Note: the PDK is modified. The flow below ran on IHP SG13G2 with a modified .lib file, in which the cells' delays, pin capacitances and power were randomly rescaled. The results are therefore not those of the original IHP SG13G2. The other PDK files (.lef, .gds, wire RC) are unchanged.

**config.mk**
```make
export PLATFORM = ihp-sg13g2
export DESIGN_NAME = mult_div_unit
export DESIGN_NICKNAME = d
export VERILOG_FILES = /design/src/rtl/cpu_types_pkg.sv /design/src/rtl/mdu_step.sv /design/src/rtl/mult_div_unit.sv
export SDC_FILE = /design/constraint.sdc
export NUM_CORES = 1
export LEC_CHECK = 0
export ABC_AREA = 0
export BUFFER_PORTS_ARGS = -buffer_cell sg13g2_buf_2
export CORE_UTILIZATION = 60
export DETAILED_ROUTE_END_ITERATION = 8
export LIB_FILES = /design/modified/sg13g2_stdcell_typ_1p20V_25C.lib
export PLACE_DENSITY = 0.8
export SETUP_SLACK_MARGIN = 0.2
export SLEW_MARGIN = 0
export SYNTH_ARGS = -nofsm -noshare
export SYNTH_HDL_FRONTEND = slang
export SYNTH_HIERARCHICAL = 1
export SYNTH_SLANG_ARGS = --single-unit
export TNS_END_PERCENT = 10
```
**constraint.sdc**
```tcl
create_clock -name CLK -period 3.6 [get_ports CLK]
set_clock_uncertainty 0.15 [all_clocks]
set_input_delay 0.18 -clock CLK [delete_from_list [all_inputs] [get_ports CLK]]
set_output_delay 0.18 -clock CLK [all_outputs]
set_load 0.01 [all_outputs]
```
**src/rtl/cpu_types_pkg.sv**
```systemverilog
// cpu_types_pkg: shared types for the execute-stage multiply/divide unit.
//   mdu_op_t    - MULT / MULTU / DIV / DIVU request encoding
//   mdu_state_t - sequencer states of mult_div_unit
//   MDU_ITER    - radix-2 iteration count for a 32-bit operand
package cpu_types_pkg;

    localparam int MDU_ITER = 32;

    typedef enum logic [1:0] {
        MD_MULT  = 2'd0,
        MD_MULTU = 2'd1,
        MD_DIV   = 2'd2,
        MD_DIVU  = 2'd3
    } mdu_op_t;

    typedef enum logic [1:0] {
        MDU_IDLE = 2'd0,
        MDU_CALC = 2'd1,
        MDU_FIX  = 2'd2,
        MDU_DONE = 2'd3
    } mdu_state_t;

    function automatic logic is_div_op(input mdu_op_t op);
        return (op == MD_DIV) || (op == MD_DIVU);
    endfunction

    function automatic logic is_signed_op(input mdu_op_t op);
        return (op == MD_MULT) || (op == MD_DIV);
    endfunction

endpackage

```
**src/rtl/mdu_step.sv**
```systemverilog
// mdu_step: one combinational radix-2 iteration.
//   is_div   in  selects restoring-divide step (1) or shift-add multiply step (0)
//   acc_hi   in  upper accumulator (partial product / partial remainder)
//   acc_lo   in  lower accumulator (multiplier bits / dividend-quotient bits)
//   operand  in  multiplicand or divisor magnitude
//   nxt_hi   out upper accumulator after the step
//   nxt_lo   out lower accumulator after the step
module mdu_step
    import cpu_types_pkg::*;
#(
    parameter int WIDTH = MDU_ITER
) (
    input  logic             is_div,
    input  logic [WIDTH-1:0] acc_hi,
    input  logic [WIDTH-1:0] acc_lo,
    input  logic [WIDTH-1:0] operand,
    output logic [WIDTH-1:0] nxt_hi,
    output logic [WIDTH-1:0] nxt_lo
);

    logic [WIDTH:0] sum;
    logic [WIDTH:0] shifted;
    logic [WIDTH:0] diff;

    always_comb begin
        sum     = '0;
        shifted = '0;
        diff    = '0;
        nxt_hi  = acc_hi;
        nxt_lo  = acc_lo;
        if (is_div) begin
            // Remainder is kept one bit wider across the shift; a clear
            // borrow bit means the trial subtraction stayed non-negative.
            shifted = {acc_hi, acc_lo[WIDTH-1]};
            diff    = shifted - {1'b0, operand};
            if (!diff[WIDTH]) begin
                nxt_hi = diff[WIDTH-1:0];
                nxt_lo = {acc_lo[WIDTH-2:0], 1'b1};
            end else begin
                nxt_hi = shifted[WIDTH-1:0];
                nxt_lo = {acc_lo[WIDTH-2:0], 1'b0};
            end
        end else begin
            sum    = {1'b0, acc_hi} + (acc_lo[0] ? {1'b0, operand} : '0);
            nxt_hi = sum[WIDTH:1];
            nxt_lo = {sum[0], acc_lo[WIDTH-1:1]};
        end
    end

endmodule

```
**src/rtl/mult_div_unit.sv**
```systemverilog
// mult_div_unit: iterative MULT/MULTU/DIV/DIVU unit beside the execute-stage alu.
//   CLK     in   system clock
//   RST     in   synchronous active-high reset
//   start   in   request strobe, sampled only in IDLE
//   md_op   in   operation (mdu_op_t)
//   port_a  in   multiplicand / dividend
//   port_b  in   multiplier / divisor
//   busy    out  high in every state except IDLE
//   done    out  one-cycle completion pulse
//   hi      out  product upper half or remainder
//   lo      out  product lower half or quotient
//   dz_fl   out  divide-by-zero on the last completed op
// Optional feature macro: MDU_EARLY_OUT_EN (multiply stops once the remaining
// multiplier bits are zero). WIDTH must be a power of two.
module mult_div_unit
    import cpu_types_pkg::*;
#(
    parameter int WIDTH = MDU_ITER
) (
    input  logic             CLK,
    input  logic             RST,
    input  logic             start,
    input  mdu_op_t          md_op,
    input  logic [WIDTH-1:0] port_a,
    input  logic [WIDTH-1:0] port_b,
    output logic             busy,
    output logic             done,
    output logic [WIDTH-1:0] hi,
    output logic [WIDTH-1:0] lo,
    output logic             dz_fl
);

    localparam int CNT_W = $clog2(WIDTH);
    localparam logic [CNT_W-1:0] CNT_LOAD = '1;
    localparam logic [CNT_W-1:0] CNT_DEC  = {{(CNT_W-1){1'b0}}, 1'b1};

    mdu_state_t state, state_nxt;
    mdu_op_t    op_q;

    logic [WIDTH-1:0] acc_hi, acc_lo, opnd_b;
    logic [CNT_W-1:0] cnt;
    logic             res_neg, rem_neg;

    logic             a_neg, b_neg, is_div_req, dz_req, op_is_div;
    logic [WIDTH-1:0] mag_a, mag_b;
    logic [WIDTH-1:0] step_hi, step_lo;

    logic [2*WIDTH-1:0] prod, prod_fix;
    logic [WIDTH-1:0]   quot_fix, rem_fix, fix_hi, fix_lo;

`ifdef MDU_EARLY_OUT_EN
    localparam logic [CNT_W:0] SH_FULL = {1'b1, {CNT_W{1'b0}}};
    localparam logic [CNT_W:0] SH_ONE  = {{CNT_W{1'b0}}, 1'b1};

    logic [CNT_W:0] shamt, remain_cnt;
    logic           mul_rem_zero;

    // Low remain_cnt bits of acc_lo are the multiplier bits not yet consumed.
    always_comb begin
        remain_cnt   = {1'b0, cnt} + SH_ONE;
        mul_rem_zero = !op_is_div && ((acc_lo & ~({WIDTH{1'b1}} << remain_cnt)) == '0);
    end
`endif

    // Request decode: magnitudes and signs of the incoming operands.
    always_comb begin
        a_neg      = is_signed_op(md_op) && port_a[WIDTH-1];
        b_neg      = is_signed_op(md_op) && port_b[WIDTH-1];
        mag_a      = a_neg ? ('0 - port_a) : port_a;
        mag_b      = b_neg ? ('0 - port_b) : port_b;
        is_div_req = is_div_op(md_op);
        dz_req     = is_div_req && (port_b == '0);
        op_is_div  = is_div_op(op_q);
    end

    mdu_step #(.WIDTH(WIDTH)) u_step (
        .is_div  (op_is_div),
        .acc_hi  (acc_hi),
        .acc_lo  (acc_lo),
        .operand (opnd_b),
        .nxt_hi  (step_hi),
        .nxt_lo  (step_lo)
    );

    // Sign correction applied on the way out of FIX.
    always_comb begin
        prod = {acc_hi, acc_lo};
`ifdef MDU_EARLY_OUT_EN
        prod = prod >> shamt;
`endif
        prod_fix = res_neg ? ('0 - prod) : prod;
        quot_fix = res_neg ? ('0 - acc_lo) : acc_lo;
        rem_fix  = rem_neg ? ('0 - acc_hi) : acc_hi;
        if (op_is_div) begin
            fix_hi = rem_fix;
            fix_lo = quot_fix;
        end else begin
            fix_hi = prod_fix[2*WIDTH-1:WIDTH];
            fix_lo = prod_fix[WIDTH-1:0];
        end
    end

    always_ff @(posedge CLK) begin
        if (RST) begin
            state <= MDU_IDLE;
        end else begin
            state <= state_nxt;
        end
    end

    always_comb begin
        state_nxt = state;
        busy      = (state != MDU_IDLE);
        done      = (state == MDU_DONE);
        case (state)
            MDU_IDLE: begin
                if (start) begin
                    if (dz_req) begin
                        state_nxt = MDU_DONE;
`ifdef MDU_EARLY_OUT_EN
                    end else if (!is_div_req && (mag_b == '0)) begin
                        state_nxt = MDU_FIX;
`endif
                    end else begin
                        state_nxt = MDU_CALC;
                    end
                end
            end
            MDU_CALC: begin
`ifdef MDU_EARLY_OUT_EN
                if (mul_rem_zero || (cnt == '0)) begin
                    state_nxt = MDU_FIX;
                end
`else
                if (cnt == '0) begin
                    state_nxt = MDU_FIX;
                end
`endif
            end
            MDU_FIX:  state_nxt = MDU_DONE;
            MDU_DONE: state_nxt = MDU_IDLE;
            default:  state_nxt = MDU_IDLE;
        endcase
    end

    always_ff @(posedge CLK) begin
        if (RST) begin
            op_q    <= MD_MULT;
            acc_hi  <= '0;
            acc_lo  <= '0;
            opnd_b  <= '0;
            cnt     <= '0;
            res_neg <= 1'b0;
            rem_neg <= 1'b0;
            hi      <= '0;
            lo      <= '0;
            dz_fl   <= 1'b0;
`ifdef MDU_EARLY_OUT_EN
            shamt   <= '0;
`endif
        end else begin
            case (state)
                MDU_IDLE: begin
                    if (start) begin
                        op_q    <= md_op;
                        res_neg <= a_neg ^ b_neg;
                        rem_neg <= a_neg;
                        cnt     <= CNT_LOAD;
                        acc_hi  <= '0;
                        // Divide: dividend shifts out of acc_lo as quotient
                        // shifts in. Multiply: multiplier sits in acc_lo.
                        acc_lo  <= is_div_req ? mag_a : mag_b;
                        opnd_b  <= is_div_req ? mag_b : mag_a;
`ifdef MDU_EARLY_OUT_EN
                        shamt   <= (!is_div_req && (mag_b == '0)) ? SH_FULL : '0;
`endif
                        if (dz_req) begin
                            hi    <= port_a;
                            lo    <= '1;
                            dz_fl <= 1'b1;
                        end
                    end
                end
                MDU_CALC: begin
`ifdef MDU_EARLY_OUT_EN
                    // On early exit acc holds the product shifted left by the
                    // unconsumed bit count; FIX shifts it back into place.
                    if (mul_rem_zero) begin
                        shamt <= remain_cnt;
                    end else begin
                        acc_hi <= step_hi;
                        acc_lo <= step_lo;
                        if (cnt != '0) begin
                            cnt <= cnt - CNT_DEC;
                        end
                    end
`else
                    acc_hi <= step_hi;
                    acc_lo <= step_lo;
                    if (cnt != '0) begin
                        cnt <= cnt - CNT_DEC;
                    end
`endif
                end
                MDU_FIX: begin
                    hi    <= fix_hi;
                    lo    <= fix_lo;
                    dz_fl <= 1'b0;
                end
                default: ;
            endcase
        end
    end

endmodule
```
**ihp-sg13g2_excerpts/config.mk**
```make
# Some lines of ihp-sg13g2/config.mk
# The design's config.mk overrides what is set with ?=.
export DONT_USE_CELLS += \
sg13g2_lgcp_1 \
sg13g2_sighold \
sg13g2_slgcp_1 \
sg13g2_dfrbp_2
export IO_PLACER_V ?= Metal2
export IO_PLACER_H ?= Metal3
export MIN_ROUTING_LAYER    ?= Metal2
export MAX_ROUTING_LAYER    ?= Metal5
```
**ihp-sg13g2_excerpts/tech.lef**
```lef
# Some lines of ihp-sg13g2/lef/sg13g2_tech.lef
LAYER Metal1
  TYPE ROUTING ;
  DIRECTION HORIZONTAL ;
  PITCH 0.42 ;
  WIDTH 0.16 ;
END Metal1
LAYER Metal2
  TYPE ROUTING ;
  DIRECTION VERTICAL ;
  PITCH 0.48 ;
  WIDTH 0.20 ;
END Metal2
LAYER Metal3
  TYPE ROUTING ;
  DIRECTION HORIZONTAL ;
  PITCH 0.42 ;
  WIDTH 0.20 ;
END Metal3
LAYER Metal4
  TYPE ROUTING ;
  DIRECTION VERTICAL ;
  PITCH 0.48 ;
  WIDTH 0.20 ;
END Metal4
LAYER Metal5
  TYPE ROUTING ;
  DIRECTION HORIZONTAL ;
  PITCH 0.42 ;
  WIDTH 0.20 ;
END Metal5
# Some lines of ihp-sg13g2/lef/sg13g2_stdcell.lef
SITE CoreSite
  CLASS CORE ;
  SIZE 0.48 BY 3.78 ;
END CoreSite
```
**ihp-sg13g2_excerpts/setRC.tcl**
```tcl
# Some lines of ihp-sg13g2/setRC.tcl
# Resistance in kohm and capacitance in pF, per um of wire. Final timing uses extracted values instead.
set_layer_rc -layer Metal2 -resistance 2.53519E-03 -capacitance 1.69121E-04
set_layer_rc -layer Metal3 -resistance 1.54329E-03 -capacitance 1.82832E-04
set_layer_rc -layer Metal4 -resistance 6.31424E-04 -capacitance 1.66454E-04
set_layer_rc -layer Metal5 -resistance 6.84051E-04 -capacitance 8.57431E-05
set_wire_rc -signal -resistance 2.07259E-03 -capacitance 1.73072E-04
set_wire_rc -clock -resistance 2.48603E-03 -capacitance 1.44812E-04
```
**ihp-sg13g2_excerpts/modified/cells.lib**
```liberty
/* modified .lib (not the original values) */
/* Excerpt of the modified library that the flow read. It holds, for a selection of cell families,
   the type with the most instances after synthesis. It also covers part of the worst setup path
   after layout. Some of that path's arcs have their delay table, with only the index points near
   the path's slews and loads. Of an arc's conditions, only those that set its delay on the path are
   kept. Further tables are examples, with their first few index points only. Other cells,
   attributes and tables are omitted. */
/* /design/modified/sg13g2_stdcell_typ_1p20V_25C.lib (modified) */
library (sg13g2_stdcell_typ_1p20V_25C) {
  delay_model : table_lookup;
  capacitive_load_unit (1,pf);
  leakage_power_unit : "1pW";
  time_unit : "1ns";
  voltage_unit : "1V";
  nom_voltage : 1.2;
  power_lut_template (POWER_7x7ds1) {
    variable_1 : input_transition_time;
    variable_2 : total_output_net_capacitance;
  }
  lu_table_template (TIMING_DELAY_7x7ds1) {
    variable_1 : input_net_transition;
    variable_2 : total_output_net_capacitance;
  }
  power_lut_template (passive_POWER_7x1ds1) {
    variable_1 : input_transition_time;
  }
  cell (sg13g2_a21oi_1) {
    area : 9.072;
    cell_leakage_power : 180.874;
    pin (Y) {
      direction : "output";
      function : "!((A1*A2)+B1)";
      internal_power () {
        related_pin : "B1";
        rise_power (POWER_7x7ds1) {
          index_1 ("0.0186, 0.0966, 0.174");
          index_2 ("0.001, 0.0234");
          values ( \
            "0.00227092, 0.00272402", \
            "0.00221073, 0.00247201", \
            "0.00236667, 0.00239449" \
          );
        }
      }
    }
    pin (A1) {
      direction : "input";
      capacitance : 0.00415921;
    }
    pin (A2) {
      direction : "input";
      capacitance : 0.0042083;
    }
    pin (B1) {
      direction : "input";
      capacitance : 0.00397204;
    }
  }
  cell (sg13g2_a22oi_1) {
    area : 10.8486;
    pin (Y) {
      direction : "output";
      function : "!((A1*A2)+(B1*B2))";
      timing () {
        related_pin : "A1";
        timing_sense : negative_unate;
        timing_type : combinational;
        when : "(A2 * B1)";
        cell_fall (TIMING_DELAY_7x7ds1) {
          index_1 ("0.0966, 0.174");
          index_2 ("0.001, 0.0234");
          values ( \
            "0.0821731, 0.196246", \
            "0.104184, 0.236649" \
          );
        }
      }
    }
    pin (A1) {
      direction : "input";
      capacitance : 0.00428298;
    }
    pin (A2) {
      direction : "input";
      capacitance : 0.00427205;
    }
    pin (B1) {
      direction : "input";
      capacitance : 0.00419226;
    }
    pin (B2) {
      direction : "input";
      capacitance : 0.00416124;
    }
  }
  cell (sg13g2_and2_1) {
    area : 9.072;
    cell_leakage_power : 282.101;
    pin (X) {
      direction : "output";
      function : "(A*B)";
      timing () {
        related_pin : "A";
        timing_sense : positive_unate;
        timing_type : combinational;
        cell_rise (TIMING_DELAY_7x7ds1) {
          index_1 ("0.0186, 0.0966, 0.174");
          index_2 ("0.001, 0.0234, 0.039");
          values ( \
            "0.053701, 0.109416, 0.144816", \
            "0.0797746, 0.136278, 0.171616", \
            "0.0968849, 0.154058, 0.189579" \
          );
        }
      }
    }
    pin (A) {
      direction : "input";
      capacitance : 0.00343246;
    }
    pin (B) {
      direction : "input";
      capacitance : 0.00342376;
    }
  }
  cell (sg13g2_buf_1) {
    area : 7.2576;
    cell_leakage_power : 145.618;
    pin (X) {
      direction : "output";
      function : "A";
    }
    pin (A) {
      direction : "input";
      capacitance : 0.00226339;
    }
  }
  cell (sg13g2_buf_4) {
    area : 14.5152;
    pin (X) {
      direction : "output";
      function : "A";
      timing () {
        related_pin : "A";
        timing_sense : positive_unate;
        timing_type : combinational;
        cell_rise (TIMING_DELAY_7x7ds1) {
          index_1 ("0.0966, 0.174, 0.3294");
          index_2 ("0.001, 0.0936");
          values ( \
            "0.135074, 0.227225", \
            "0.170483, 0.265601", \
            "0.223219, 0.324776" \
          );
        }
      }
    }
    pin (A) {
      direction : "input";
      capacitance : 0.00370215;
    }
  }
  cell (sg13g2_dfrbpq_1) {
    area : 48.9888;
    cell_leakage_power : 653.46;
    pin (Q) {
      direction : "output";
      function : "IQ";
    }
    pin (CLK) {
      direction : "input";
      capacitance : 0.0034898;
      internal_power () {
        rise_power (passive_POWER_7x1ds1) {
          index_1 ("0.0186, 0.0966, 0.174");
          values ( \
            "0.00983165, 0.00948784, 0.00951134" \
          );
        }
      }
    }
    pin (D) {
      direction : "input";
      capacitance : 0.00178872;
    }
    pin (RESET_B) {
      direction : "input";
      capacitance : 0.00640919;
    }
    ff (IQ,IQN) {
      clear : "RESET_B'";
      clocked_on : "CLK";
      next_state : "D";
    }
  }
  cell (sg13g2_dfrbpq_2) {
    area : 50.8032;
    pin (Q) {
      direction : "output";
      function : "IQ";
      timing () {
        related_pin : "CLK";
        timing_sense : non_unate;
        timing_type : rising_edge;
        cell_rise (TIMING_DELAY_7x7ds1) {
          index_1 ("0.0186, 0.0966, 0.174");
          index_2 ("0.001, 0.0468");
          values ( \
            "0.150731, 0.215321", \
            "0.184525, 0.249107", \
            "0.207644, 0.27221" \
          );
        }
      }
    }
    pin (CLK) {
      direction : "input";
      capacitance : 0.00350162;
    }
    pin (D) {
      direction : "input";
      capacitance : 0.00179333;
    }
    pin (RESET_B) {
      direction : "input";
      capacitance : 0.00646471;
    }
    ff (IQ,IQN) {
      clear : "RESET_B'";
      clocked_on : "CLK";
      next_state : "D";
    }
  }
  cell (sg13g2_inv_1) {
    area : 5.4432;
    cell_leakage_power : 85.6844;
    pin (Y) {
      direction : "output";
      function : "!(A)";
      timing () {
        related_pin : "A";
        timing_sense : negative_unate;
        timing_type : combinational;
        cell_rise (TIMING_DELAY_7x7ds1) {
          index_1 ("0.0186, 0.0966");
          index_2 ("0.001, 0.0234");
          values ( \
            "0.0217986, 0.0899907", \
            "0.0422234, 0.135022" \
          );
        }
      }
    }
    pin (A) {
      direction : "input";
      capacitance : 0.00364166;
    }
  }
  cell (sg13g2_mux2_1) {
    area : 18.144;
    cell_leakage_power : 322.704;
    pin (X) {
      direction : "output";
      function : "(!S*A0)+(S*A1)";
      timing () {
        related_pin : "A0";
        timing_sense : positive_unate;
        timing_type : combinational;
        cell_rise (TIMING_DELAY_7x7ds1) {
          index_1 ("0.0186, 0.0966");
          index_2 ("0.001, 0.0234, 0.039");
          values ( \
            "0.0583219, 0.110455, 0.143224", \
            "0.0845385, 0.136917, 0.169757" \
          );
        }
      }
    }
    pin (A0) {
      direction : "input";
      capacitance : 0.00372594;
    }
    pin (A1) {
      direction : "input";
      capacitance : 0.00386538;
    }
    pin (S) {
      direction : "input";
      capacitance : 0.00676742;
    }
  }
  cell (sg13g2_nand2_1) {
    area : 7.2576;
    cell_leakage_power : 163.304;
    pin (Y) {
      direction : "output";
      function : "!(A*B)";
    }
    pin (A) {
      direction : "input";
      capacitance : 0.00300137;
    }
    pin (B) {
      direction : "input";
      capacitance : 0.00309724;
    }
  }
  cell (sg13g2_nand2b_1) {
    area : 9.072;
    pin (Y) {
      direction : "output";
      function : "!(!A_N*B)";
      timing () {
        related_pin : "A_N";
        timing_sense : positive_unate;
        timing_type : combinational;
        cell_rise (TIMING_DELAY_7x7ds1) {
          index_1 ("0.0186, 0.0966");
          index_2 ("0.001, 0.0234");
          values ( \
            "0.0541735, 0.122266", \
            "0.0888587, 0.157544" \
          );
        }
      }
    }
    pin (A_N) {
      direction : "input";
      capacitance : 0.00233187;
    }
    pin (B) {
      direction : "input";
      capacitance : 0.00314638;
    }
  }
  cell (sg13g2_nor2_1) {
    area : 7.2576;
    cell_leakage_power : 95.362;
    pin (Y) {
      direction : "output";
      function : "!(A+B)";
      timing () {
        related_pin : "A";
        timing_sense : negative_unate;
        timing_type : combinational;
        cell_fall (TIMING_DELAY_7x7ds1) {
          index_1 ("0.0186, 0.0966");
          index_2 ("0.001, 0.0234");
          values ( \
            "0.0238896, 0.0728265", \
            "0.0488649, 0.117085" \
          );
        }
      }
    }
    pin (A) {
      direction : "input";
      capacitance : 0.00392248;
    }
    pin (B) {
      direction : "input";
      capacitance : 0.00376559;
    }
  }
  cell (sg13g2_o21ai_1) {
    area : 9.072;
    cell_leakage_power : 155.767;
    pin (Y) {
      direction : "output";
      function : "!((A1+A2)*B1)";
      timing () {
        related_pin : "A1";
        timing_sense : negative_unate;
        timing_type : combinational;
        cell_fall (TIMING_DELAY_7x7ds1) {
          index_1 ("0.0966, 0.174");
          index_2 ("0.001, 0.0234, 0.039, 0.0648");
          values ( \
            "0.0710158, 0.171258, 0.234483, 0.338203", \
            "0.0871894, 0.200109, 0.265831, 0.370638" \
          );
        }
      }
      internal_power () {
        related_pin : "B1";
        rise_power (POWER_7x7ds1) {
          index_1 ("0.0186, 0.0966");
          index_2 ("0.001, 0.0234, 0.039");
          values ( \
            "0.00124282, 0.0016197, 0.00161411", \
            "0.00113027, 0.00144649, 0.00147509" \
          );
        }
      }
    }
    pin (A1) {
      direction : "input";
      capacitance : 0.00330412;
    }
    pin (A2) {
      direction : "input";
      capacitance : 0.00327379;
    }
    pin (B1) {
      direction : "input";
      capacitance : 0.00314544;
    }
  }
  cell (sg13g2_or2_1) {
    area : 9.072;
    cell_leakage_power : 132.129;
    pin (X) {
      direction : "output";
      function : "(A+B)";
      timing () {
        related_pin : "A";
        timing_sense : positive_unate;
        timing_type : combinational;
        cell_rise (TIMING_DELAY_7x7ds1) {
          index_1 ("0.0186, 0.0966");
          index_2 ("0.001, 0.0234");
          values ( \
            "0.0586214, 0.127235", \
            "0.0972716, 0.166429" \
          );
        }
      }
    }
    pin (A) {
      direction : "input";
      capacitance : 0.00330813;
    }
    pin (B) {
      direction : "input";
      capacitance : 0.00307814;
    }
  }
  cell (sg13g2_tiehi) {
    area : 7.2576;
    cell_leakage_power : 63.292;
    pin (L_HI) {
      direction : "output";
      function : "1";
    }
  }
  cell (sg13g2_xnor2_1) {
    area : 14.5152;
    cell_leakage_power : 245.406;
    pin (Y) {
      direction : "output";
      function : "!(A^B)";
      timing () {
        related_pin : "B";
        timing_sense : non_unate;
        timing_type : combinational;
        cell_rise (TIMING_DELAY_7x7ds1) {
          index_1 ("0.0186, 0.0966");
          index_2 ("0.001, 0.0234, 0.039");
          values ( \
            "0.0348836, 0.133355, 0.199972", \
            "0.0558249, 0.160005, 0.226837" \
          );
        }
      }
    }
    pin (A) {
      direction : "input";
      capacitance : 0.0059591;
    }
    pin (B) {
      direction : "input";
      capacitance : 0.00539361;
    }
  }
}
```
The following results are with the modified .lib, not the original.
## Yosys cells after proc, flatten, opt, wreduce, memory -nomap -nowiden

Cells that the tools add are included.

- Reductions and logical operators: 19
- Muxes and demuxes: 34
- Bitwise operators: 1
- Add/subtract/negate cells: 8
- Equal/unequal tests: 11

Operator list:

| operator | number |
|---|---|
| 2-to-1 mux 32 bit | 18 |
| case mux 32 bit (2 select lines) | 4 |
| subtractor 1 x 32 -> 32 bit, first input constant | 4 |
| 2-to-1 mux 64 bit | 1 |
| subtractor 1 x 64 -> 64 bit, first input constant | 1 |
| adder 32 x 33 -> 33 bit | 1 |
| subtractor 33 x 32 -> 33 bit | 1 |
| zero test 32 bit | 1 |
| equality test 2 bit, second input constant | 6 |
| 2-to-1 mux 5 bit | 2 |
| case mux 5 bit (2 select lines) | 1 |
| inequality test 2 bit, second input constant | 4 |
| case mux 2 bit (4 select lines) | 1 |
| 2-to-1 mux 2 bit | 3 |
| AND reduction 2 bit | 3 |
| AND reduction 3 bit | 2 |
| nonzero test 2 bit | 3 |
| zero test 5 bit | 1 |
| nonzero test 5 bit | 1 |
| subtractor 5 x 1 -> 5 bit, second input constant | 1 |
| zero test 2 bit | 2 |
| logical AND 1 bit | 3 |
| logical OR 1 bit | 3 |
| 2-to-1 mux 1 bit | 3 |
| 3 further kinds | 3 |

- Register bits after elaboration: 172

## Depth between registers and ports, before layout

- Depth in word-level cells: 7
- Gate-level depth with buffers: 21

## By module

Netlist, hierarchy kept.

By module, submodules not included:

| module | area each (sq um) | cells each | times used |
|---|---|---|---|
| mult_div_unit | 20326.7 | 1396 | 1 |
| mdu_step | 8819.0 | 900 | 1 |

## Worst setup path after synthesis

Ideal clock, no wire load.

- Path type: register -> register
- Start: register acc_lo[0]
- End: register acc_hi[31]
- Required time: 3.336 ns
- Arrival: 2.749 ns
- Slack: 0.586 ns
- Setup time: 0.114 ns
- Cell stages (with the launch flop): 22
- Period minus slack after synthesis: 3.014 ns
- Path through: dfrbpq_1 > buf_2 > nand2_1 > xnor2_1 > nand4_1 > and2_1 > a21o_1 > a21oi_1 > o21ai_1 > a221oi_1 > or3_1 > o21ai_1 > buf_2 > a21oi_1 > or3_1 > a21oi_1 > a22oi_1 > nor3_1 > a21oi_1 > or3_1 > a22oi_1 > nor2_1

- Cells in the longest elaborated chain, start to end: 4

Ends and longest elaborated chain:

| what | line | RTL |
|---|---|---|
| start, declared | mult_div_unit.sv:40 | `logic [WIDTH-1:0] acc_hi, acc_lo, opnd_b;` |
| start signal, assigned | mult_div_unit.sv:172 | `acc_lo <= is_div_req ? mag_a : mag_b;` |
| start signal, assigned | mult_div_unit.sv:199 | `acc_lo <= step_lo;` |
| 2-to-1 mux 32 bit | mdu_step.sv:44 | `sum = {1'b0, acc_hi} + (acc_lo[0] ? {1'b0, operand} : '0);` |
| adder 32 x 33 -> 33 bit | mdu_step.sv:44 |  |
| 2-to-1 mux 32 bit | mdu_step.sv:31 | `if (is_div) begin` |
| net step_hi[31] | mult_div_unit.sv:46 | `logic [WIDTH-1:0] step_hi, step_lo;` |
| case mux 32 bit (2 select lines) | mult_div_unit.sv:162 | `case (state)` |
| end signal, assigned | mult_div_unit.sv:198 | `acc_hi <= step_hi;` |
| end, declared | mult_div_unit.sv:40 |  |

The timed path passes the listed nets, and every way through them passes these cells.
A chain may end at the register's enable or synchronous reset.

## Worst setup path after layout

- Start: register acc_hi[5]
- End: register acc_hi[7]

- Cells in the longest elaborated chain, start to end: 4
- Elaborated cells between the ends (all ways): 5
- Classes of those cells: 2 x add/sub; 3 x mux

Ends and longest elaborated chain:

| what | line | RTL |
|---|---|---|
| subtractor 33 x 32 -> 33 bit | mdu_step.sv:35 | `diff = shifted - {1'b0, operand};` |
| 2-to-1 mux 32 bit | mdu_step.sv:36 | `if (!diff[WIDTH]) begin` |
| 2-to-1 mux 32 bit * | mdu_step.sv:31 |  |
| net step_hi[7] | mult_div_unit.sv:46 |  |
| case mux 32 bit (2 select lines) * | mult_div_unit.sv:162 |  |

Mark *: on every way through the listed nets, which the timed path passes. The rest lies on a longest branch.

## The excerpt's cells in the synthesized netlist

Cells by type:

| library cell | number | area (sq um) |
|---|---|---|
| o21ai_1 | 282 | 2558.3 |
| a21oi_1 | 232 | 2104.7 |
| nor2_1 | 209 | 1516.8 |
| nand2_1 | 200 | 1451.5 |
| buf_1 | 180 | 1306.4 |
| dfrbpq_1 | 171 | 8377.1 |
| xnor2_1 | 142 | 2061.2 |
| inv_1 | 106 | 577.0 |
| a22oi_1 | 69 | 748.6 |
| mux2_1 | 62 | 1124.9 |
| nand2b_1 | 46 | 417.3 |
| or2_1 | 36 | 326.6 |
| and2_1 | 30 | 272.2 |
| buf_4 | 18 | 261.3 |
| tiehi | 1 | 7.3 |
| other types (19) | 512 | 6034.7 |
| total | 2296 | 29145.7 |

## Slew, load and delay along the final worst setup path

Loads are pin plus wire capacitance. Wire resistance can move a delay away from a plain table lookup.

- Path type: register -> register
- Launch clock arrival: 0.4568 ns

Arcs:

| library cell | pins | edge in and out | wire delay to the input (ns) | input slew (ns) | load (pF) | arc delay (ns) | arrival at the output (ns) |
|---|---|---|---|---|---|---|---|
| dfrbpq_2 | CLK -> Q | rise -> rise | 0.0000 | 0.0335 | 0.0358 | 0.2056 | 0.6624 |
| nand2b_1 | A_N -> Y | rise -> rise | 0.0006 | 0.0748 | 0.0111 | 0.1099 | 0.7728 |
| nand4_1 | B -> Y | rise -> fall | 0.0002 | 0.0621 | 0.0098 | 0.1632 | 0.9362 |
| nor4_2 | D -> Y | fall -> rise | 0.0001 | 0.1462 | 0.0144 | 0.1721 | 1.1084 |
| a221oi_1 | A1 -> Y | rise -> fall | 0.0001 | 0.1760 | 0.0124 | 0.1873 | 1.2958 |
| nor3_2 | A -> Y | fall -> rise | 0.0001 | 0.1464 | 0.0101 | 0.1390 | 1.4349 |
| o21ai_1 | A1 -> Y | rise -> fall | 0.0002 | 0.1005 | 0.0234 | 0.1725 | 1.6076 |
| o21ai_1 | B1 -> Y | fall -> rise | 0.0007 | 0.1478 | 0.0069 | 0.0852 | 1.6936 |
| buf_4 | A -> X | rise -> rise | 0.0001 | 0.1004 | 0.0258 | 0.1613 | 1.8550 |
| a22oi_1 | A2 -> Y | rise -> fall | 0.0008 | 0.0528 | 0.0211 | 0.1614 | 2.0171 |
| nor3_2 | B -> Y | fall -> rise | 0.0003 | 0.1890 | 0.0094 | 0.1392 | 2.1566 |
| o21ai_1 | A2 -> Y | rise -> fall | 0.0001 | 0.1096 | 0.0120 | 0.1146 | 2.2712 |
| a22oi_1 | A1 -> Y | fall -> rise | 0.0002 | 0.0879 | 0.0154 | 0.1795 | 2.4509 |
| buf_4 | A -> X | rise -> rise | 0.0003 | 0.1766 | 0.0211 | 0.1919 | 2.6432 |
| nor3_2 | C -> Y | rise -> fall | 0.0003 | 0.0527 | 0.0090 | 0.0403 | 2.6838 |
| nor3_2 | A -> Y | fall -> rise | 0.0001 | 0.0458 | 0.0079 | 0.1039 | 2.7878 |
| xnor2_1 | B -> Y | rise -> rise | 0.0001 | 0.0904 | 0.0244 | 0.1622 | 2.9501 |
| buf_2 | A -> X | rise -> rise | 0.0004 | 0.1739 | 0.0288 | 0.1938 | 3.1444 |
| buf_8 | A -> X | rise -> rise | 0.0005 | 0.0857 | 0.0478 | 0.1279 | 3.2727 |
| nor2_1 | A -> Y | rise -> fall | 0.0013 | 0.0459 | 0.0062 | 0.0454 | 3.3194 |
| xnor2_1 | B -> Y | fall -> fall | 0.0000 | 0.0329 | 0.0062 | 0.0732 | 3.3927 |
| a21oi_1 | A2 -> Y | fall -> rise | 0.0001 | 0.0544 | 0.0118 | 0.1432 | 3.5359 |
| a22oi_1 | A1 -> Y | rise -> fall | 0.0003 | 0.1325 | 0.0089 | 0.1356 | 3.6718 |
| nor2_1 | B -> Y | fall -> rise | 0.0001 | 0.1191 | 0.0027 | 0.0696 | 3.7415 |

- Arrival: 3.7415 ns
- Required time: 3.8015 ns
- Slack: 0.0600 ns

The following results are with the modified .lib, not the original.
==> impl_results.html <==
<table>
<tr><th>Metric</th><th>Value</th></tr>
<tr><th colspan="2">Global routing</th></tr>
<tr><td>Total grt overflow</td><td>0</td></tr>
<tr><td>Number of global-route vias before repair</td><td>17.48k</td></tr>
<tr><td>First-pass GRT wire length</td><td>124,200 um</td></tr>
<tr><td>All-Layer GR Usage</td><td>16.16%</td></tr>
<tr><td>Maximum number of pins on one net before global-route repair</td><td>17</td></tr>
<tr><td>Number of antenna violations at the first check in global routing</td><td>0</td></tr>
<tr><th colspan="2">Die</th></tr>
<tr><td>Area of the core</td><td>roughly 47,000 um^2</td></tr>
<tr><td>Number of tap instances</td><td>0</td></tr>
<tr><td>Starting density of the core</td><td>between 60% and 70%</td></tr>
<tr><td>Chip Height</td><td>255.4 um</td></tr>
<tr><td>Number of standard-cell rows in the floorplan</td><td>between 50 and 60</td></tr>
<tr><td>IO Count</td><td>136</td></tr>
<tr><td>Die W</td><td>255.4 um</td></tr>
<tr><td>Area of the die</td><td>65,230 um^2</td></tr>
<tr><th colspan="2">Timing</th></tr>
<tr><td>Achievable clock frequency</td><td>282.5 MHz</td></tr>
<tr><td>Total setup violations reported at the end of the flow</td><td>0</td></tr>
<tr><td>Setup repair after global routing missed its margin</td><td>true</td></tr>
<tr><td>Share of the cycle needed by the critical path after routing</td><td>98.33%</td></tr>
<tr><td>Slew @ Worst Pin</td><td>~0.6 ns</td></tr>
<tr><td>Max-slew violations</td><td>0</td></tr>
<tr><td>Post-layout minimum cycle time</td><td>approximately 3.5 ns</td></tr>
<tr><td>Number of max-fanout violations in the final report</td><td>1</td></tr>
<tr><td>Max_slew headroom</td><td>about three quarters</td></tr>
<tr><td>Hold Violations, Final</td><td>0</td></tr>
<tr><th colspan="2">Detailed routing</th></tr>
<tr><td>Iteration-0 DRC count of the detailed router</td><td>a little over 2k</td></tr>
<tr><td>Amount of wire on Metal3 after detailed routing</td><td>between 30,000 and 40,000 um</td></tr>
<tr><td>Routed vias/inst</td><td>6.910</td></tr>
<tr><td>Via count</td><td>between 15k and 20k</td></tr>
<tr><td>Antenna Nets Post-Route</td><td>0</td></tr>
<tr><td>Pre-antenna DRT Iters</td><td>5</td></tr>
<tr><td>Routed wire length per instance</td><td>approximately 30 um</td></tr>
<tr><td>Routed wire length on Metal4</td><td>9123 um</td></tr>
<tr><td>DRC Markers</td><td>0</td></tr>
<tr><td>Metal2 layer wirelength in the final routing</td><td>37,450 um</td></tr>
<tr><td>Overall routed net length</td><td>82,710 um</td></tr>
<tr><th colspan="2">Hold path</th></tr>
<tr><td>Hold/Removal Path Class</td><td>in -&gt; reg</td></tr>
<tr><td>Hold Path Stages</td><td>4</td></tr>
<tr><th colspan="2">Setup path</th></tr>
<tr><td>Data arrival time at the worst-slack endpoint</td><td>approximately 3.7 ns</td></tr>
<tr><td>Kind of launch point of the worst setup path</td><td>flip-flop</td></tr>
<tr><td>Required time of the critical path</td><td>3.80 ns</td></tr>
<tr><td>Endpoint of the lowest-slack register-to-register path</td><td>acc_hi[7]</td></tr>
<tr><td>R2R Path Start</td><td>acc_hi[5]</td></tr>
<tr><td>Path type of the worst setup path</td><td>reg -&gt; reg</td></tr>
<tr><td>Kind of capture point of the worst setup path</td><td>flip-flop</td></tr>
<tr><td>Critical path capture point</td><td>acc_hi[7]</td></tr>
<tr><td>Path depth of the worst reg2reg path</td><td>23</td></tr>
<tr><td>Flop2flop setup slack</td><td>approximately 0.060 ns</td></tr>
<tr><td>Highest fanout seen on the critical path</td><td>8</td></tr>
<tr><td>Crit path from</td><td>acc_hi[5]</td></tr>
<tr><th colspan="2">Power and ir drop</th></tr>
<tr><td>Pwr/cell area</td><td>191.0 nW/um^2</td></tr>
<tr><td>IR Drop Worst-Case VDD</td><td>9538 uV</td></tr>
<tr><td>Cell leakage power</td><td>1229 nW</td></tr>
<tr><th colspan="2">Placement</th></tr>
<tr><td>Final weighted congestion in routability-driven placement</td><td>approximately 0.58</td></tr>
<tr><td>Number of placed instances, taps included</td><td>approximately 2.6k</td></tr>
<tr><td>Area after DPL</td><td>31,360 um^2</td></tr>
<tr><td>Number of port buffers</td><td>135</td></tr>
<tr><td>Placed wire-length estimate after detailed placement</td><td>62,940 um</td></tr>
<tr><th colspan="2">Finish</th></tr>
<tr><td>Final net count</td><td>around 2.8k</td></tr>
<tr><td>Share of layout cells above drive strength 1</td><td>9.169%</td></tr>
<tr><td>Cell Count, Final, Fillers Out</td><td>2,781</td></tr>
<tr><td>End-of-flow core utilization</td><td>roughly three quarters</td></tr>
<tr><td>Final cell area excluding filler cells</td><td>34,860 um^2</td></tr>
<tr><td>Number of inserted diodes</td><td>0</td></tr>
<tr><td>Area added between synthesis and finish</td><td>19.59%</td></tr>
<tr><th colspan="2">Job</th></tr>
<tr><td>Count of max-cap constraint violations</td><td>0</td></tr>
<tr><th colspan="2">Status</th></tr>
<tr><td>Violated checks</td><td>max-fanout violations</td></tr>
<tr><td>Outcome</td><td>finished with violations</td></tr>
<tr><th colspan="2">Yosys</th></tr>
<tr><td>Number of distinct library cells after synthesis</td><td>34</td></tr>
<tr><td>Synthesized flop and latch total</td><td>171</td></tr>
<tr><td>Cell count after synthesis</td><td>approximately 2.3k</td></tr>
<tr><td>Fraction of the yosys area taken by sequential cells</td><td>28.74%</td></tr>
<tr><td>Synthesis Warnings</td><td>4</td></tr>
<tr><td>Mean instance size in the synthesized netlist</td><td>about 13 um^2</td></tr>
<tr><td>Synth Cell Area</td><td>around 30,000 um^2</td></tr>
<tr><th colspan="2">Clock tree</th></tr>
<tr><td>CTS Buf Count</td><td>between 40 and 50</td></tr>
<tr><td>Htree depth</td><td>5</td></tr>
<tr><td>CTS tree</td><td>built</td></tr>
<tr><td>Clock sink total</td><td>between 150 and 200</td></tr>
<tr><td>Source-to-sink clock delay at the later pin of the worst-skew pair</td><td>between 0.4 and 0.5 ns</td></tr>
<tr><td>Buffers from clock root to sink, at most</td><td>3</td></tr>
<tr><td>Library cell used as clock root buffer</td><td>buf_8</td></tr>
<tr><td>Reg clk slew, reported paths</td><td>0.04 ns</td></tr>
</table>
[through the flow]
step / worst slack, ns / power, mW / TNS, ns / hold slack (ns)
2_1_floorplan: 0.5862 / 3.880 / 0 / 0.09618
4_1_cts: 0.1995 / 6.525 / 0 / 0.007288
5_1_grt: -0.1531 / 6.907 / -1.595 / 0.03052
3_5_place_dp: -0.04696 / 4.388 / -0.09447 / 0.1253
3_3_place_gp: 0.1969 / 4.338 / 0 / 0.1176
6_report: 0.05996 / 6.659 / 0 / 0.04483
[routing by layer]
metal | up-vias | part of all wire, % | GRT usage, %
Metal1 | 8834 | - | -
Metal2 | 8904 | 45 | 39.74
Metal3 | 1426 | 43 | 24.63
Metal4 | 53 | 11 | 1.680
Metal5 | - | 0.70 | 0.2550
[critical path, cell delays in order (launching register included)]
cell	delay, ns
dfrbpq_2	0.21
nand2b_1	0.11
nand4_1	0.16
nor4_2	0.17
a221oi_1	0.19
nor3_2	0.14
o21ai_1	0.17
o21ai_1	0.09
buf_4	0.16
a22oi_1	0.16
nor3_2	0.14
o21ai_1	0.11
a22oi_1	0.18
buf_4	0.19
nor3_2	0.04
nor3_2	0.10
xnor2_1	0.16
buf_2	0.19
buf_8	0.13
nor2_1	0.05
xnor2_1	0.07
a21oi_1	0.14
a22oi_1	0.14
nor2_1	0.07
[cell families after synthesis]
logic type	synth area share (%)
buf+inv	8.915
other cells	0.02490
flops	28.74
mux	3.860
xor+xnor	10.71
compound gates	22.11
simple gates	25.64
[layout by cell type, fill, tap and decap left out, types with 6 or more instances in the layout]
cell type / n
xnor2_1: 142
nor4_2: 12
or2_1: 36
tiehi: 171
nor2b_1: 34
buf_16: 17
xor2_1: 73
a221oi_1: 45
a22oi_1: 69
nand2b_1: 45
buf_2: 143
nor3_2: 9
mux2_1: 62
dfrbpq_2: 6
o21ai_1: 282
a21oi_2: 13
nand2_1: 198
nand4_1: 28
dlygate4sd3_1: 88
nand3b_1: 13
a21o_1: 23
buf_1: 256
a21oi_1: 225
nor3_1: 66
nor2_2: 6
buf_8: 36
and2_1: 29
and3_1: 12
nor4_1: 33
nand3_1: 70
dfrbpq_1: 165
nor2_1: 203
or4_1: 23
inv_1: 114
or3_1: 17
[where the power goes]
group / switching, mW / internal (mW)
Combinational: 1.25 / 0.646
Clock: 0.765 / 1.27
Sequential: 0.195 / 2.54
Total: 2.21 / 4.45
[registers in the layout, summed over array words and instances, names as in the netlist]
name / count
acc_hi: 32
acc_lo: 32
cnt: 5
dz_fl: 1
hi: 32
lo: 32
op_q: 1
opnd_b: 32
rem_neg: 1
res_neg: 1
state: 2
[Yosys cell counts]
cell type | count | area [um^2]
a21o_1 | 23 | 292.1
a21oi_1 | 232 | 2105
a21oi_2 | 6 | 87.09
a221oi_1 | 45 | 653.2
a22oi_1 | 69 | 748.6
and2_1 | 30 | 272.2
and3_1 | 12 | 152.4
and4_1 | 4 | 58.06
buf_1 | 180 | 1306
buf_2 | 37 | 335.7
buf_4 | 18 | 261.3
buf_8 | 5 | 117.9
dfrbpq_1 | 171 | 8377
inv_1 | 106 | 577.0
mux2_1 | 62 | 1125
nand2_1 | 200 | 1452
nand2b_1 | 46 | 417.3
nand3_1 | 70 | 635.0
nand3b_1 | 13 | 165.1
nand4_1 | 28 | 304.8
nor2_1 | 209 | 1517
nor2b_1 | 35 | 317.5
nor2b_2 | 1 | 12.70
nor3_1 | 73 | 662.3
nor3_2 | 2 | 32.66
nor4_1 | 35 | 381.0
nor4_2 | 10 | 217.7
o21ai_1 | 282 | 2558
or2_1 | 36 | 326.6
or3_1 | 17 | 215.9
or4_1 | 23 | 333.8
tiehi | 1 | 7.258
xnor2_1 | 142 | 2061
xor2_1 | 73 | 1060
[layout make-up]
class | instances | area, um^2
multi-input cells | 1778 | 18320
fillers | 2146 | 12510
flip-flops and latches | 171 | 8388
repair buffers | 495 | 4766
clock buffers | 49 | 1504
tie cells | 171 | 1241
inverters | 106 | 582.4
clock inverters | 11 | 59.88
[repair_timing]
item / 4_1_cts / 5_1_grt
setup buffers: 28 / 6
setup endpoints to repair: 29 / 33
resized for setup: 15 / 34
pin swaps: 15 / 20
endpoints found under the hold margin: 78 / 2
hold buffers: 86 / 2
[worst min path at each step]
stage                           from          to  slack [ns]
final                     port_a[31]     rem_neg        0.04
after global routing      port_a[20]  acc_lo[20]        0.03
after CTS                 port_b[10]  acc_lo[10]       0.007
after detailed placement       hi[0]       hi[0]        0.13
after global placement         hi[0]       hi[0]        0.12
after floorplan           opnd_b[23]  opnd_b[23]         0.1
No activity file was read; power rests on OpenSTA's default activity.
